$ cat config.mk
export PLATFORM = ihp-sg13g2
export DESIGN_NAME = bcd_digit_formatter_flat
export DESIGN_NICKNAME = d
export VERILOG_FILES = /design/src/rtl/bcd_digit_formatter_pkg.sv /design/src/rtl/bcd_digit_formatter_if.sv /design/src/rtl/bcd_to_seg7.sv /design/src/rtl/bcd_digit_formatter.sv /design/src/flat_wrapper.sv
export SDC_FILE = /design/constraint.sdc
export NUM_CORES = 1
export LEC_CHECK = 0
export ABC_AREA = 1
export CORE_MARGIN = 20
export CORE_UTILIZATION = 55
export DETAILED_ROUTE_END_ITERATION = 10
export DONT_BUFFER_PORTS = 1
export GPL_TIMING_DRIVEN = 0
export PLACE_DENSITY_LB_ADDON = 0.15
export SLEW_MARGIN = 20
export SYNTH_ARGS = -nofsm -noshare
export SYNTH_HDL_FRONTEND = slang
export SYNTH_SLANG_ARGS = --single-unit
$ cat constraint.sdc
create_clock -name clk -period 1.2 [get_ports clk]
set_input_delay 0.12 -clock clk [delete_from_list [all_inputs] [get_ports clk]]
set_output_delay 0.12 -clock clk [all_outputs]
set_load 0.03 [all_outputs]
$ cat src/rtl/bcd_digit_formatter_pkg.sv
// Shared types and segment constants for the BCD digit formatter.
// Segment codes are active-low DE2 HEX format, bit0 = segment a.
package bcd_fmt_pkg;

  typedef logic [3:0] bcd_digit_t;
  typedef logic [6:0] seg7_t;

  typedef enum logic [1:0] {
    IDLE,
    SCAN,
    COMMIT
  } fmt_state_t;

  localparam seg7_t SEG_BLANK = 7'h7F;
  localparam seg7_t SEG_E     = 7'h06;

  localparam seg7_t SEG_DIGIT [0:9] = '{
    7'h40, 7'h79, 7'h24, 7'h30, 7'h19,
    7'h12, 7'h02, 7'h78, 7'h00, 7'h10
  };

endpackage

$ cat src/rtl/bcd_digit_formatter_if.sv
// Valid/ready word stream from the binary-to-BCD converter into the formatter.
interface bcd_digit_formatter_if;

  logic [15:0] bcd_in;
  logic        bcd_valid;
  logic        ready;

  modport master (output bcd_in, output bcd_valid, input ready);
  modport slave  (input bcd_in, input bcd_valid, output ready);

endinterface

$ cat src/rtl/bcd_to_seg7.sv
// Combinational BCD digit to active-low 7-segment encoder; non-decimal digits show 'E'.
module bcd_to_seg7
  import bcd_fmt_pkg::*;
(
  input  bcd_digit_t digit,
  output seg7_t      seg
);

  always_comb begin
    seg = SEG_E;
    if (digit <= 4'd9) begin
      seg = SEG_DIGIT[digit];
    end
  end

endmodule

$ cat src/rtl/bcd_digit_formatter.sv
// Four-digit BCD to 7-segment formatter with leading-zero blanking and atomic commit.
// Optional blank-flash on changed values is enabled with `define BCD_FMT_FLASH_EN.
//
// state  | meaning
// IDLE   | ready=1, waiting for a word
// SCAN   | one digit per cycle, idx 3 down to 0, into shadow
// COMMIT | shadow copied to the displays, update pulsed
module bcd_digit_formatter
  import bcd_fmt_pkg::*;
#(
  parameter int BLANK_LEADING = 1,
  parameter int FLASH_CYCLES  = 3375000
) (
  input  logic                        clk,
  input  logic                        rst_n,
  bcd_digit_formatter_if.slave        bus,
  output seg7_t                       hex0,
  output seg7_t                       hex1,
  output seg7_t                       hex2,
  output seg7_t                       hex3,
  output logic                        update
);

  if (FLASH_CYCLES < 1 || BLANK_LEADING < 0 || BLANK_LEADING > 1) begin : g_param_check
    $error("bcd_digit_formatter: FLASH_CYCLES must be >= 1 and BLANK_LEADING 0 or 1");
  end

  fmt_state_t state, state_nxt;
  logic [1:0] idx, idx_nxt;
  logic       leading, leading_nxt;
  logic       shadow_we;
  seg7_t      shadow_val;

  logic [15:0] bcd_q;
  seg7_t       shadow [4];
  seg7_t       disp_q [4];
  logic        update_q;

  bcd_digit_t cur_digit;
  seg7_t      cur_seg;
  logic       accept;
  logic       commit;

  assign cur_digit = bcd_q[{idx, 2'b00} +: 4];
  assign accept    = (state == IDLE) && bus.bcd_valid;
  assign commit    = (state == COMMIT);
  assign bus.ready = (state == IDLE);
  assign update    = update_q;

  bcd_to_seg7 u_enc (
    .digit (cur_digit),
    .seg   (cur_seg)
  );

  always_ff @(posedge clk or negedge rst_n) begin
    if (!rst_n) begin
      state   <= IDLE;
      idx     <= 2'd0;
      leading <= 1'b0;
    end else begin
      state   <= state_nxt;
      idx     <= idx_nxt;
      leading <= leading_nxt;
    end
  end

  always_comb begin
    state_nxt   = state;
    idx_nxt     = idx;
    leading_nxt = leading;
    shadow_we   = 1'b0;
    shadow_val  = cur_seg;
    case (state)
      IDLE: begin
        if (bus.bcd_valid) begin
          state_nxt   = SCAN;
          idx_nxt     = 2'd3;
          leading_nxt = (BLANK_LEADING != 0);
        end
      end
      SCAN: begin
        shadow_we = 1'b1;
        // Units digit is never blanked so a zero value still shows "0".
        if (cur_digit > 4'd9) begin
          shadow_val  = SEG_E;
          leading_nxt = 1'b0;
        end else if (cur_digit == 4'd0 && leading && idx != 2'd0) begin
          shadow_val  = SEG_BLANK;
        end else begin
          leading_nxt = 1'b0;
        end
        idx_nxt = idx - 2'd1;
        if (idx == 2'd0) begin
          state_nxt = COMMIT;
        end
      end
      COMMIT: begin
        state_nxt = IDLE;
      end
      default: begin
        state_nxt = IDLE;
      end
    endcase
  end

  always_ff @(posedge clk or negedge rst_n) begin
    if (!rst_n) begin
      bcd_q    <= 16'h0000;
      update_q <= 1'b0;
      for (int i = 0; i < 4; i++) begin
        shadow[i] <= SEG_BLANK;
        disp_q[i] <= SEG_BLANK;
      end
    end else begin
      update_q <= commit;
      if (accept) begin
        bcd_q <= bus.bcd_in;
      end
      if (shadow_we) begin
        shadow[idx] <= shadow_val;
      end
      if (commit) begin
        for (int i = 0; i < 4; i++) begin
          disp_q[i] <= shadow[i];
        end
      end
    end
  end

`ifdef BCD_FMT_FLASH_EN
  localparam int CW = (FLASH_CYCLES > 1) ? $clog2(FLASH_CYCLES) : 1;

  logic [CW-1:0] flash_cnt;
  logic          flash_on;
  logic          commit_differs;

  assign commit_differs = commit &&
    ({shadow[3], shadow[2], shadow[1], shadow[0]} != {disp_q[3], disp_q[2], disp_q[1], disp_q[0]});

  // Displays stay blank from the load until the cycle after terminal count.
  always_ff @(posedge clk or negedge rst_n) begin
    if (!rst_n) begin
      flash_cnt <= '0;
      flash_on  <= 1'b0;
    end else if (commit_differs) begin
      flash_cnt <= CW'(FLASH_CYCLES - 1);
      flash_on  <= 1'b1;
    end else if (flash_on) begin
      if (flash_cnt == '0) begin
        flash_on <= 1'b0;
      end else begin
        flash_cnt <= flash_cnt - 1'b1;
      end
    end
  end

  assign hex0 = flash_on ? SEG_BLANK : disp_q[0];
  assign hex1 = flash_on ? SEG_BLANK : disp_q[1];
  assign hex2 = flash_on ? SEG_BLANK : disp_q[2];
  assign hex3 = flash_on ? SEG_BLANK : disp_q[3];
`else
  assign hex0 = disp_q[0];
  assign hex1 = disp_q[1];
  assign hex2 = disp_q[2];
  assign hex3 = disp_q[3];
`endif

endmodule

$ cat src/flat_wrapper.sv
// flat-port wrapper written by rule: the top's interface ports become plain ports
module bcd_digit_formatter_flat import bcd_fmt_pkg::*;
#(
  parameter int BLANK_LEADING = 1,
  parameter int FLASH_CYCLES  = 3375000
)
  (clk, rst_n, hex0, hex1, hex2, hex3, update, bus_bcd_in, bus_bcd_valid, bus_ready);
  bcd_digit_formatter_if bus_i ();
  input  logic clk;
  input  logic rst_n;
  output seg7_t hex0;
  output seg7_t hex1;
  output seg7_t hex2;
  output seg7_t hex3;
  output logic update;
  input wire logic [$bits(bus_i.bcd_in)-1:0] bus_bcd_in;
  input wire logic [$bits(bus_i.bcd_valid)-1:0] bus_bcd_valid;
  output wire logic [$bits(bus_i.ready)-1:0] bus_ready;
  assign bus_i.bcd_in = bus_bcd_in;
  assign bus_i.bcd_valid = bus_bcd_valid;
  assign bus_ready = bus_i.ready;
  bcd_digit_formatter #(.BLANK_LEADING(BLANK_LEADING), .FLASH_CYCLES(FLASH_CYCLES)) u_core (.clk(clk), .rst_n(rst_n), .bus(bus_i), .hex0(hex0), .hex1(hex1), .hex2(hex2), .hex3(hex3), .update(update));
endmodule
* After elaboration in Yosys (flattened, before gate mapping)
Memories as Yosys holds them, arrays and structs flattened.
Index checks and enable logic that the tools add are counted.
** Word-level totals
- Bits in registers :: 78
- Bits in latches :: 0
- Memory bits (writable) :: 0
- ROM bits :: 112
- Output and inout port bits :: 30
- Word-level logic and storage cells :: 59
- Memories kept :: 1
** Memories
- (name not given) :: words 16, bits a word 7, rd ports 1, clocked after memory_dff 0, wr ports 0, line bcd_to_seg7.sv:12 : seg = SEG_DIGIT[digit];
** Operators by class
- Add/sub/neg operators :: 1
- $mul :: 0
- Divide/modulo/power cells :: 0
- $lt $le $gt $ge :: 5
- Equality and inequality tests :: 5
- Shift operators :: 1
- Multiplexer cells :: 19
- Bitwise operators :: 2
- Reduce and logical (&&, ||, !) cells :: 12
** Operator list (number)
- 7-bit two-way mux :: 7
- 28-bit bitwise mux :: 1
- 16-bit by 5-bit variable part select with 4-bit output :: 1
- 7-bit demux with 2-bit select :: 1
- 2-bit case mux with 2 select lines :: 2
- 2-bit two-way mux :: 3
- 5-bit >= comparator (second input constant) :: 1
- 4-bit inverter with 5-bit output :: 1
- 4-bit greater-than comparator (second input constant) :: 1
- 4-bit <= comparator (second input constant) :: 1
- 1-bit logical AND :: 4
- 2-bit logical NOT :: 2
- 4-bit logical NOT :: 1
- 1-bit two-way mux :: 4
- 2-bit AND reduction :: 2
- 2-bit nonzero test :: 2
- 3-bit >= comparator (second input constant) :: 1
- 3-bit by 1-bit less-than comparator with 1-bit output (second input constant) :: 1
- 3-bit by 2-bit != test with 1-bit output (second input constant) :: 1
- 2-bit inverter with 3-bit output :: 1
- 3-bit AND reduction :: 1
- 2-bit by 1-bit == test with 1-bit output (second input constant) :: 1
- 2-bit == test (second input constant) :: 1
- 2-bit by 1-bit != test with 1-bit output (second input constant) :: 1
- 3 further kinds :: 3

* Logic depth before layout (Yosys ltp)
Gate-level depths: netlist of the first run.
- Word-level depth :: 10
- Gate-level depth with buffers :: 12
- Gate-level depth less buffers :: 12

* Modules after synthesis
A second synthesis of the first run with hierarchy kept.
** Second synthesis, totals
- Cells, all modules :: 369
- Area total of the unflattened synthesis :: 6339.5 µm²
** By module, submodules not included
- bcd_digit_formatter :: times used 1, cells each 346, area an instance 6109.0 µm², seq. area each 3821.1 µm²
- bcd_to_seg7 :: times used 1, cells each 23, area an instance 230.4 µm², seq. area each 0.0 µm²

* Worst setup path after synthesis of the first run
Ideal clock, no wire load.
- Kind :: flip-flop to flip-flop
- Start :: register u_core.state[1]
- End :: register u_core.bcd_q[12]
- Arrival time :: 1.043 ns
- Setup slack :: 0.039 ns
- Cell stages (with the launch flop) :: 6
- Period minus slack after synthesis :: 1.161 ns
- Path through :: dfrbpq_1 -> nor2_1 -> nand2_1 -> buf_1 -> buf_1 -> mux2_1
** On the way
- Longest elaborated chain between the ends :: 2
** Ends and longest elaborated chain
- start, declared :: line bcd_digit_formatter.sv:28 : fmt_state_t state, state_nxt;
- start signal, assigned :: line bcd_digit_formatter.sv:61 : state <= state_nxt;
- 2-bit logical NOT
- via bus_ready :: line flat_wrapper.sv:18 : output wire logic [$bits(bus_i.ready)-1:0] bus_ready;
- 1-bit logical AND :: line bcd_digit_formatter.sv:45 : assign accept = (state == IDLE) && bus.bcd_valid;
- end signal, assigned :: line bcd_digit_formatter.sv:117 : bcd_q <= bus.bcd_in;
- end, declared :: line bcd_digit_formatter.sv:34 : logic [15:0] bcd_q;
The timed path passes the listed nets, and every way through them passes these cells.
A chain may end at the register's enable or synchronous reset.

* Worst setup path after layout of the first run
- Start :: register u_core.idx[0]
- End :: register u_core.shadow[12] (netlist bit)
** On the way
- Longest elaborated chain between the ends :: 10
** Ends and longest elaborated chain
- start, declared :: line bcd_digit_formatter.sv:29 : logic [1:0] idx, idx_nxt;
- start signal, assigned :: line bcd_digit_formatter.sv:62 : idx <= idx_nxt;
- 16-bit by 5-bit variable part select with 4-bit output :: line bcd_digit_formatter.sv:44 : assign cur_digit = bcd_q[{idx, 2'b00} +: 4];
- 4-bit inverter with 5-bit output (implied by the code) :: line bcd_to_seg7.sv:12
- memory read 16 x 7 bit
- 7-bit two-way mux (implied by the code) (2 in series) :: line bcd_to_seg7.sv:12
- 7-bit two-way mux :: line bcd_to_seg7.sv:11 : if (digit <= 4'd9) begin
- 7-bit two-way mux :: line bcd_digit_formatter.sv:87 : end else if (cur_digit == 4'd0 && leading && idx != 2'd0) begin
- 7-bit two-way mux :: line bcd_digit_formatter.sv:84 : if (cur_digit > 4'd9) begin
- 7-bit two-way mux :: line bcd_digit_formatter.sv:73 : case (state)
- 28-bit bitwise mux * :: line bcd_digit_formatter.sv:120 : shadow[idx] <= shadow_val;
- end signal, assigned by index :: line bcd_digit_formatter.sv:120
- end, declared :: line bcd_digit_formatter.sv:35 : seg7_t shadow [4];
Every way passes the cells marked *; elsewhere a longest branch is shown, timed or not. The select of a mux whose other input is x is not followed.

==> results.json, run 1 <==
{
  "status": "finished with violations",
  "failed_checks": "max-fanout violations, negative setup slack",
  "grt.overflow.total": 0,
  "critPathLaunchType": "flop",
  "synth_compound_area_share_pct": 7.77,
  "irDropWorstVdd_mv": 17.2,
  "critPathArrivalTime_ps": 1510,
  "clkTransAtPathRegs_ps": 30,
  "grt_usage_pct": 6.94,
  "final_area_mm2": 0.00739,
  "crit_path_start": "u_core.idx[0]$_DFFE_PN0P_",
  "required_ps": 1420,
  "critical_path_class": "flop to flop",
  "period_share_pct": 108,
  "worst_pin_slew_ps": 605,
  "fin_cells": 423,
  "grt_pass1_wl_um": 16500,
  "holdWs_ps": 45.6,
  "cts_tree": "done",
  "avgSynthCellArea_um2": 17.6,
  "drive_gt1_share_pct": 20.8,
  "synth_top_area_share_pct": 62.0,
  "start_util_pct": 57.2,
  "rsz0062_at_grt": "yes",
  "p_total_mw": 10.9,
  "slowest_delay_ps": 210,
  "crit_chain": "buf_1 > inv_2 > nor2_2 > nand2b_2 > inv_2 > nor2_2 > nand2_2 > nor2b_2 > nand2_2 > o21ai_1 > buf_2 > a21oi_2",
  "skew_ps": 3.92,
  "grt_pass1_vias": 2547,
  "antenna_cells": 0,
  "drtPass1Iterations": 4,
  "h-tree-depth": 4,
  "preCtsSetupSlack_ps": -447,
  "synth_seq_area_share_pct": 62.0,
  "grt_max_degree": 79,
  "nNetsFinal": 442,
  "via_per_inst": 5.84,
  "synth-simple-area-share_pct": 19.2,
  "synth_ff_type": "dfrbpq_1",
  "synth_xor_area_share_pct": 0,
  "muxShareOfSynthArea_pct": 4.71,
  "drt-wirelength-per-cell_um": 24.8,
  "utilization_pct": 68.6,
  "synth_commonest_cells": "dfrbpq_1, nand2_1, inv_1",
  "die_w_um": 146,
  "max_freq_mhz": 770,
  "cts_buffer_depth": 2,
  "gp_congestion": 0.505,
  "die_area_mm2": 0.0213,
  "dp.cells": 364,
  "nWellTaps": 0,
  "end_kind": "flop",
  "power.density_mw_per_mm2": 1480,
  "synth_comb_area_leader": "simple AND/OR/NAND/NOR gates",
  "numCtsBuffers": 17,
  "hp-start": "bus_bcd_valid",
  "portBuffers": 0,
  "placed_area_mm2": 0.00627,
  "setup_ws_ps": -98.9,
  "hold_violations": 0,
  "leakagePower_nw": 270,
  "synthTopCellsByArea": "dfrbpq_1, nand2_1, o21ai_1, mux2_1, nor2_1",
  "wirelength_um": 10500,
  "drv_fanout": 3,
  "syn_inst": 350,
  "syn_area_mm2": 0.00616,
  "ys_ff_latch": 78,
  "num_io_pins": 49,
  "ys_types": 24,
  "max_slew_margin_pct": 75.9,
  "yosys_warnings": 1,
  "coreArea_mm2": 0.0108,
  "r2r_start": "u_core.idx[0]$_DFFE_PN0P_",
  "fp-row-count": 27,
  "period_needed_ps": 1300,
  "insertion_delay_ps": 330,
  "syn_to_final_growth_pct": 20.0,
  "antenna_found_initial": 0,
  "hpwl_um": 6990,
  "yosysTopAreaCell": "dfrbpq_1",
  "crit_fanout": 5,
  "drc": 0,
  "nFillCells": 481,
  "die_h_um": 146,
  "drt_iter0_drc": 168,
  "synth_most_common_cell": "dfrbpq_1",
  "clkSinkCount": 78,
  "fin_tns_setup_ps": -1390,
  "finalSetupViolCount": 29,
  "num_vias": 2472,
  "drv_cap": 0,
  "holdCritPathClass": "input port to flop",
  "slowest_stage": "dfrbpq_2",
  "root_buffer": "buf_4",
  "synth_nets": 369,
  "ant_nets": 0,
  "slew_viol_final": 0
}
[state kept, by name, summed over array words and instances (netlist names)]
signal          flops
u_core.hex1         7
u_core.shadow      28
u_core.hex2         7
u_core.update       1
u_core.bcd_q       16
u_core.hex3         7
u_core.hex0         7
u_core.state        2
u_core.idx          2
u_core.leading      1
[worst paths after layout]
check / end / slack, ps / depth (start not counted)
max: u_core.shadow[12]$_DFFE_PN1P_ / -100 / 12
min: u_core.idx[1]$_DFFE_PN0P_ / 50 / 4
max reg2reg: u_core.shadow[12]$_DFFE_PN1P_ / -100 / 12
min reg2reg: u_core.hex2[6]$_DFFE_PN1P_ / 290 / 2
max in group asynchronous: u_core.hex0[0]$_DFFE_PN1P_ / 240 / 3
min in group asynchronous: u_core.shadow[18]$_DFFE_PN1P_ / 470 / 2
[cell type report]
cell class                      instances  area (µm²)  share of cell area [%]
Clock buffer                           17         392                    5.30
Clock inverter                          2        10.9                   0.147
Buffer                                 13         138                    1.87
Timing Repair Buffer                   54         715                    9.67
Inverter                               45         261                    3.53
Sequential cell                        78        3830                    51.8
Multi-Input combinational cell        214        2050                    27.7
[layer usage]
| layer | vias to the layer above | wire length, µm | track usage (%) |
|---|---|---|---|
| Metal4 | 4 | 371 | 0.195 |
| Metal1 | 1325 | - | - |
| Metal5 | - | 33 | 0 |
| Metal3 | 52 | 4390 | 10.4 |
| Metal2 | 1091 | 5710 | 18.2 |
[worst max-delay path: cells and delay by family, from the launching register on]
kind / cells / cell delay [ps]
AND/OR/NAND/NOR: 6 / 530
AO/OA/AOI/OAI: 2 / 130
buffers and inverters: 4 / 320
flip-flops: 1 / 210
[cell families (layout without fill, tap and decap cells)]
family | Yosys count | in the layout
mux | 16 | 16
compound gates | 52 | 52
buf+inv | 58 | 131
flops | 78 | 78
simple gates | 146 | 146
[cell usage in the layout (no fill, tap or decap), types with 2 or more instances in the layout]
cell type and instances:
buf_8 17, buf_1 27, dfrbpq_2 3, nand3_1 13
nand2_1 64, nor3_1 2, mux2_1 16, nor2_1 26
nor2_2 12, dfrbpq_1 75, buf_16 3, nand2_2 16
inv_2 6, nand4_1 4, nor2b_2 2, inv_1 40
a21oi_1 10, a21oi_2 8, buf_4 7, nand2b_1 3
buf_2 11, o21ai_1 33, dlygate4sd3_1 19
[what timing repair did]
item / CTS / global route
hold endpoints to repair: 94 / 56
setup buffers: 17 / 6
pin swaps: 12 / 10
hold buffers: 16 / 4
endpoints found under the setup margin: 53 / 53
gates cloned: 0 / 0
gates resized for setup: 41 / 9
[report_power, final]
group          internal (mW)  switching (mW)
sequential              5.18           0.339
clock                   1.01           0.651
combinational           1.42            2.31
total                   7.61            3.30
Note: power is estimated with default switching activity, not from simulation.
==> run 2, diff against run 1 <==
--- a/config.mk
+++ b/config.mk
@@ -8,4 +8,6 @@
 export ABC_AREA = 1
+export CELL_PAD_IN_SITES_DETAIL_PLACEMENT = 1
+export CELL_PAD_IN_SITES_GLOBAL_PLACEMENT = 2
 export CORE_MARGIN = 20
-export CORE_UTILIZATION = 55
+export CORE_UTILIZATION = 37
 export DETAILED_ROUTE_END_ITERATION = 10
@@ -13,2 +15,3 @@
 export GPL_TIMING_DRIVEN = 0
+export MAX_ROUTING_LAYER = Metal4
 export PLACE_DENSITY_LB_ADDON = 0.15
==> constraint.sdc (replaced) <==
create_clock -name clk -period 1.2 [get_ports clk]
set_input_delay 0.18 -clock clk [delete_from_list [all_inputs] [get_ports clk]]
set_output_delay 0.18 -clock clk [all_outputs]
set_load 0.03 [all_outputs]
==> results.json, run 2 (synthesis results as in run 1) <==
{
  "r2r_start": "u_core.idx[0]$_DFFE_PN0P_",
  "cts_tree": "done",
  "largest_reg_flops": 28,
  "critical_path_class": "flop to flop",
  "largest_register": "u_core.shadow",
  "leakagePower_nw": 546,
  "power.density_mw_per_mm2": 1500,
  "multiInputGateArea_mm2": 0.00210,
  "drv_cap": 0,
  "hold_violations": 53,
  "clkTransAtPathRegs_ps": 30,
  "root_buffer": "buf_4",
  "slowest_stage": "dfrbpq_2",
  "r2r_cells": 13,
  "period_share_pct": 113,
  "cts_buffer_depth": 2,
  "max_slew_margin_pct": 91.0,
  "ant_nets": 0,
  "num_vias": 2498,
  "fp-row-count": 33,
  "top_regs": "u_core.shadow x28, u_core.bcd_q x16",
  "grt_pass1_wl_um": 18900,
  "slew_viol_final": 0,
  "grt_pass1_vias": 2797,
  "syn_to_final_growth_pct": 22.5,
  "antenna_cells": 0,
  "slowest_delay_ps": 200,
  "clkSinkCount": 78,
  "gp_congestion": 0.597,
  "antenna_found_initial": 0,
  "seqCellArea_mm2": 0.00382,
  "grt_max_degree": 63,
  "max_freq_mhz": 735,
  "r2r_slack_ps": -160,
  "failed_checks": "negative hold slack, max-fanout violations, negative setup slack",
  "worst_pin_slew_ps": 225,
  "utilization_pct": 47.0,
  "status": "finished with violations",
  "numCtsBuffers": 17,
  "critPathArrivalTime_ps": 1570,
  "rsz0062_at_grt": "yes",
  "h-tree-depth": 4,
  "coreArea_mm2": 0.0160,
  "drtPass1Iterations": 4,
  "required_ps": 1410,
  "fin_cells": 435,
  "holdCritPathClass": "input port to async pin",
  "busiest_layer": "Metal2",
  "via_per_inst": 5.74,
  "critPathLaunchType": "flop",
  "p_total_mw": 11.3,
  "die_h_um": 169,
  "final_common_cell": "dfrbpq_1",
  "crit_fanout": 8,
  "dp.cells": 364,
  "layout_common_cells": "dfrbpq_1, nand2_1, inv_1, o21ai_1, buf_1",
  "finalSetupViolCount": 29,
  "holdWs_ps": -35.8,
  "wirelength_um": 12300,
  "nNetsFinal": 454,
  "grt.overflow.total": 0,
  "grt_usage_pct": 8.39,
  "skew_ps": 4.45,
  "portBuffers": 0,
  "grtUsagemetal4_pct": 0,
  "crit_chain": "buf_16 > buf_16 > nor2_2 > nor2_2 > nand2b_2 > inv_2 > nor2_2 > nand2_2 > nor2b_2 > nand2_2 > o21ai_1 > buf_2 > a21oi_2",
  "end_kind": "flop",
  "setup_ws_ps": -161,
  "die_w_um": 169,
  "period_needed_ps": 1360,
  "irDropWorstVdd_mv": 20.8,
  "drt-wirelength-per-cell_um": 28.2,
  "drv_fanout": 1,
  "preCtsSetupSlack_ps": -503,
  "nFillCells": 1037,
  "start_util_pct": 38.4,
  "drc": 0,
  "hpwl_um": 8120,
  "use_metal3_pct": 9.32,
  "die_area_mm2": 0.0286,
  "use_metal2_pct": 15.5,
  "cpMostUsedCell": "nor2_2",
  "drive_gt1_share_pct": 23.2,
  "num_io_pins": 49,
  "insertion_delay_ps": 330,
  "timing.rr.end": "u_core.shadow[12]$_DFFE_PN1P_",
  "drt_iter0_drc": 92,
  "fin_tns_setup_ps": -3090,
  "nWellTaps": 0
}
run 2: power by group:
part	switching, mW	internal, mW
sequential	0.336	5.18
clock	0.667	1.01
combinational	2.49	1.62
total	3.50	7.80
run 2: what timing repair did:
item,in CTS,in global routing
resized for setup,45,17
setup endpoints to repair,56,45
endpoints found under the hold margin,30,4
hold buffers,20,2
setup buffers,24,8
pin swaps,13,11
run 2: worst max-delay path by stage:
stage / startpoint / slack, ps / to / cells past startpoint
floorplan: u_core.state[1]$_DFFE_PN0P_ / 40 / u_core.bcd_q[12]$_DFFE_PN0P_ / 5
global placement: u_core.state[1]$_DFFE_PN0P_ / -250 / u_core.bcd_q[13]$_DFFE_PN0P_ / 5
detailed placement: u_core.idx[0]$_DFFE_PN0P_ / -500 / u_core.shadow[19]$_DFFE_PN1P_ / 9
CTS: u_core.idx[0]$_DFFE_PN0P_ / -80 / u_core.shadow[17]$_DFFE_PN1P_ / 11
global route: u_core.idx[0]$_DFFE_PN0P_ / -230 / u_core.shadow[5]$_DFFE_PN1P_ / 12
finish: u_core.idx[0]$_DFFE_PN0P_ / -160 / u_core.shadow[12]$_DFFE_PN1P_ / 13
run 2: final cells by class:
class	instances	area share [%]
multi-input cells	214	27.8
plain buffers	12	1.71
inverters	45	3.51
repair buffers	67	11.0
clock buffers	17	5.19
clock inverters	2	0.144
flip-flops and latches	78	50.7
run 2: metrics by stage:
step / instance area, µm² / hold WS [ps]
floorplan: 6160 / 263
global placement: 6160 / 277
detailed placement: 6270 / 283
CTS: 7380 / 0.584
global route: 7550 / 6.16
finish: 7550 / -35.8
run 2: metal layers:
metal,vias up,wire (µm)
Metal1,1345,-
Metal2,1130,6780
Metal3,23,5330
Metal4,0,138
Metal5,-,0
run 2: critical path, delay by kind of cell, from the launching register on:
kind | cells | cell delay (ps)
simple gates | 7 | 560
buf+inv | 4 | 330
flops | 1 | 200
compound gates | 2 | 140
==> run 3, diff against run 2 <==
- BUFFER_PORTS_ARGS: unset -> -buffer_cell sg13g2_buf_2
- CORE_UTILIZATION: 37 -> 35
- DONT_BUFFER_PORTS: 1 -> unset
==> results.json, run 3 (synthesis results as in run 1) <==
{
  "status": "finished with violations",
  "failed_checks": "max-fanout violations, negative setup slack",
  "drt_iter0_drc": 60,
  "leakagePower_nw": 586,
  "grt_usage_pct": 8.15,
  "drv_fanout": 1,
  "hold-path-endpoint": "u_core.bcd_q[13]$_DFFE_PN0P_",
  "grt_max_degree": 17,
  "holdWs_ps": 37.3,
  "largest_register": "u_core.shadow",
  "finalSetupViolCount": 29,
  "rsz0062_at_grt": "yes",
  "clkTransAtPathRegs_ps": 30,
  "antenna_cells": 0,
  "setup_ws_ps": -100,
  "cpMostUsedCell": "nand2_2",
  "hp-start": "bus_bcd_in[13]",
  "die_area_mm2": 0.0298,
  "nWellTaps": 0,
  "wl_metal2_um": 6950,
  "drt-wirelength-per-cell_um": 25.7,
  "timing.rr.end": "u_core.shadow[7]$_DFFE_PN1P_",
  "max_slew_margin_pct": 90.3,
  "cts_tree": "done",
  "cts_buffer_depth": 2,
  "crit_path_start": "u_core.idx[0]$_DFFE_PN0P_",
  "dp.cells": 425,
  "critPathLaunchType": "flop",
  "drtPass1Iterations": 4,
  "drive_gt1_share_pct": 30.5,
  "critical_path_class": "flop to flop",
  "nNetsFinal": 495,
  "hpwl_um": 9250,
  "num_vias": 2545,
  "root_buffer": "buf_4",
  "worst_pin_slew_ps": 244,
  "multiInputGateArea_mm2": 0.00210,
  "via_per_inst": 5.35,
  "period_needed_ps": 1300,
  "portBuffers": 48,
  "crit_chain": "buf_16 > buf_16 > nor2_2 > nand2_2 > nand2_2 > nor2_2 > buf_2 > inv_1 > nand2_1 > nand3_1 > buf_4 > nand2_2 > a21oi_2",
  "required_ps": 1410,
  "ant_nets": 0,
  "coreArea_mm2": 0.0170,
  "h-tree-depth": 4,
  "hold_violations": 0,
  "gp_congestion": 0.598,
  "power.density_mw_per_mm2": 1480,
  "insertion_delay_ps": 340,
  "r2r_cells": 13,
  "irDropWorstVdd_mv": 21.5,
  "end_kind": "flop",
  "antenna_found_initial": 0,
  "holdCritPathClass": "input port to flop",
  "seqCellArea_mm2": 0.00382,
  "layout_common_cells": "dfrbpq_1, nand2_1, buf_2, buf_1, inv_1",
  "die_h_um": 173,
  "numCtsBuffers": 17,
  "drv_cap": 0,
  "fin_cells": 476,
  "r2r_slack_ps": -100,
  "slew_viol_final": 0,
  "slowest_delay_ps": 200,
  "top_regs": "u_core.shadow x28, u_core.bcd_q x16",
  "nFillCells": 1150,
  "skew_ps": 5.69,
  "grt_pass1_vias": 2873,
  "syn_to_final_growth_pct": 26.7,
  "hold_path_depth": 2,
  "final_common_cell": "dfrbpq_1",
  "slowest_stage": "dfrbpq_2",
  "clkSinkCount": 78,
  "grt_pass1_wl_um": 18900,
  "largest_reg_flops": 28,
  "critPathArrivalTime_ps": 1510,
  "fp-row-count": 34,
  "wirelength_um": 12200,
  "dr_wl_metal3_um": 5290,
  "grt.overflow.total": 0,
  "period_share_pct": 108,
  "die_w_um": 173,
  "drc": 0,
  "wl_metal4_um": 10,
  "num_io_pins": 49,
  "r2r_start": "u_core.idx[0]$_DFFE_PN0P_",
  "max_freq_mhz": 769,
  "start_util_pct": 36.2,
  "crit_fanout": 7
}
## run 3: changes by cell type in the layout (fill, tap and decap cells not counted), sizes merged
cell / before / now
dlygate4sd3: 22 / 9
buf: 74 / 128
## run 3: worst max-delay path: cells and delay by family, from the launching register on
family	cells	cell delay, ps
flops	1	200
simple gates	7	510
compound gates	1	80
buf+inv	5	390
## run 3: metal layers
metal   vias up  global-route usage [%]  share of wire (%)
Metal2     1116                    14.6                 57
Metal3        2                    9.46                 43
Metal4        0                       0              0.082
Metal1     1427                       -                  -
Metal5        -                       -                  0
## run 3: worst max path at each step
stage               slack [ps]                       endpoint  cells after the start
floorplan                   40   u_core.bcd_q[12]$_DFFE_PN0P_                      5
global placement          -230   u_core.shadow[5]$_DFFE_PN1P_                      8
detailed placement        -520  u_core.shadow[26]$_DFFE_PN1P_                      9
CTS                       -100  u_core.shadow[27]$_DFFE_PN1P_                     12
global route              -200  u_core.shadow[27]$_DFFE_PN1P_                     12
finish                    -100   u_core.shadow[7]$_DFFE_PN1P_                     13
## run 3: stage by stage
stage	power [mW]	utilization, %	setup slack [ps]	TNS, ps	instance area, µm²
final	11.5	45.9	-100	-1580	7810
after global routing	12.3	45.9	-198	-4350	7810
after CTS	11.5	44.6	-95.2	-1730	7590
after detailed placement	9.07	39.9	-523	-13880	6790
after global placement	8.90	38.8	-231	-19210	6600
after floorplan	7.86	-	39.0	0	6160
## run 3: area by class of cell
cell class,instances,area share (%)
sequential,78,49.0
clock buffer,17,5.02
inverter,45,3.39
multi-input combinational,214,26.8
clock inverter,2,0.139
timing repair buffer,108,14.0
buffer,12,1.67
## run 3: report_power, final
group          switching [mW]  internal (mW)  total [mW]
sequential              0.334           5.18        5.51
clock                   0.670           1.01        1.68
combinational            2.50           1.85        4.35
total                    3.51           8.04        11.5
## run 3: timing repair
item | in CTS | in global routing
setup buffers | 21 | 3
gates resized for setup | 43 | 13
setup endpoints to repair | 45 | 43
pin swaps | 18 | 12
hold endpoints to repair | 0 | 9
hold buffers | 0 | 9
cloned | 0 | 0
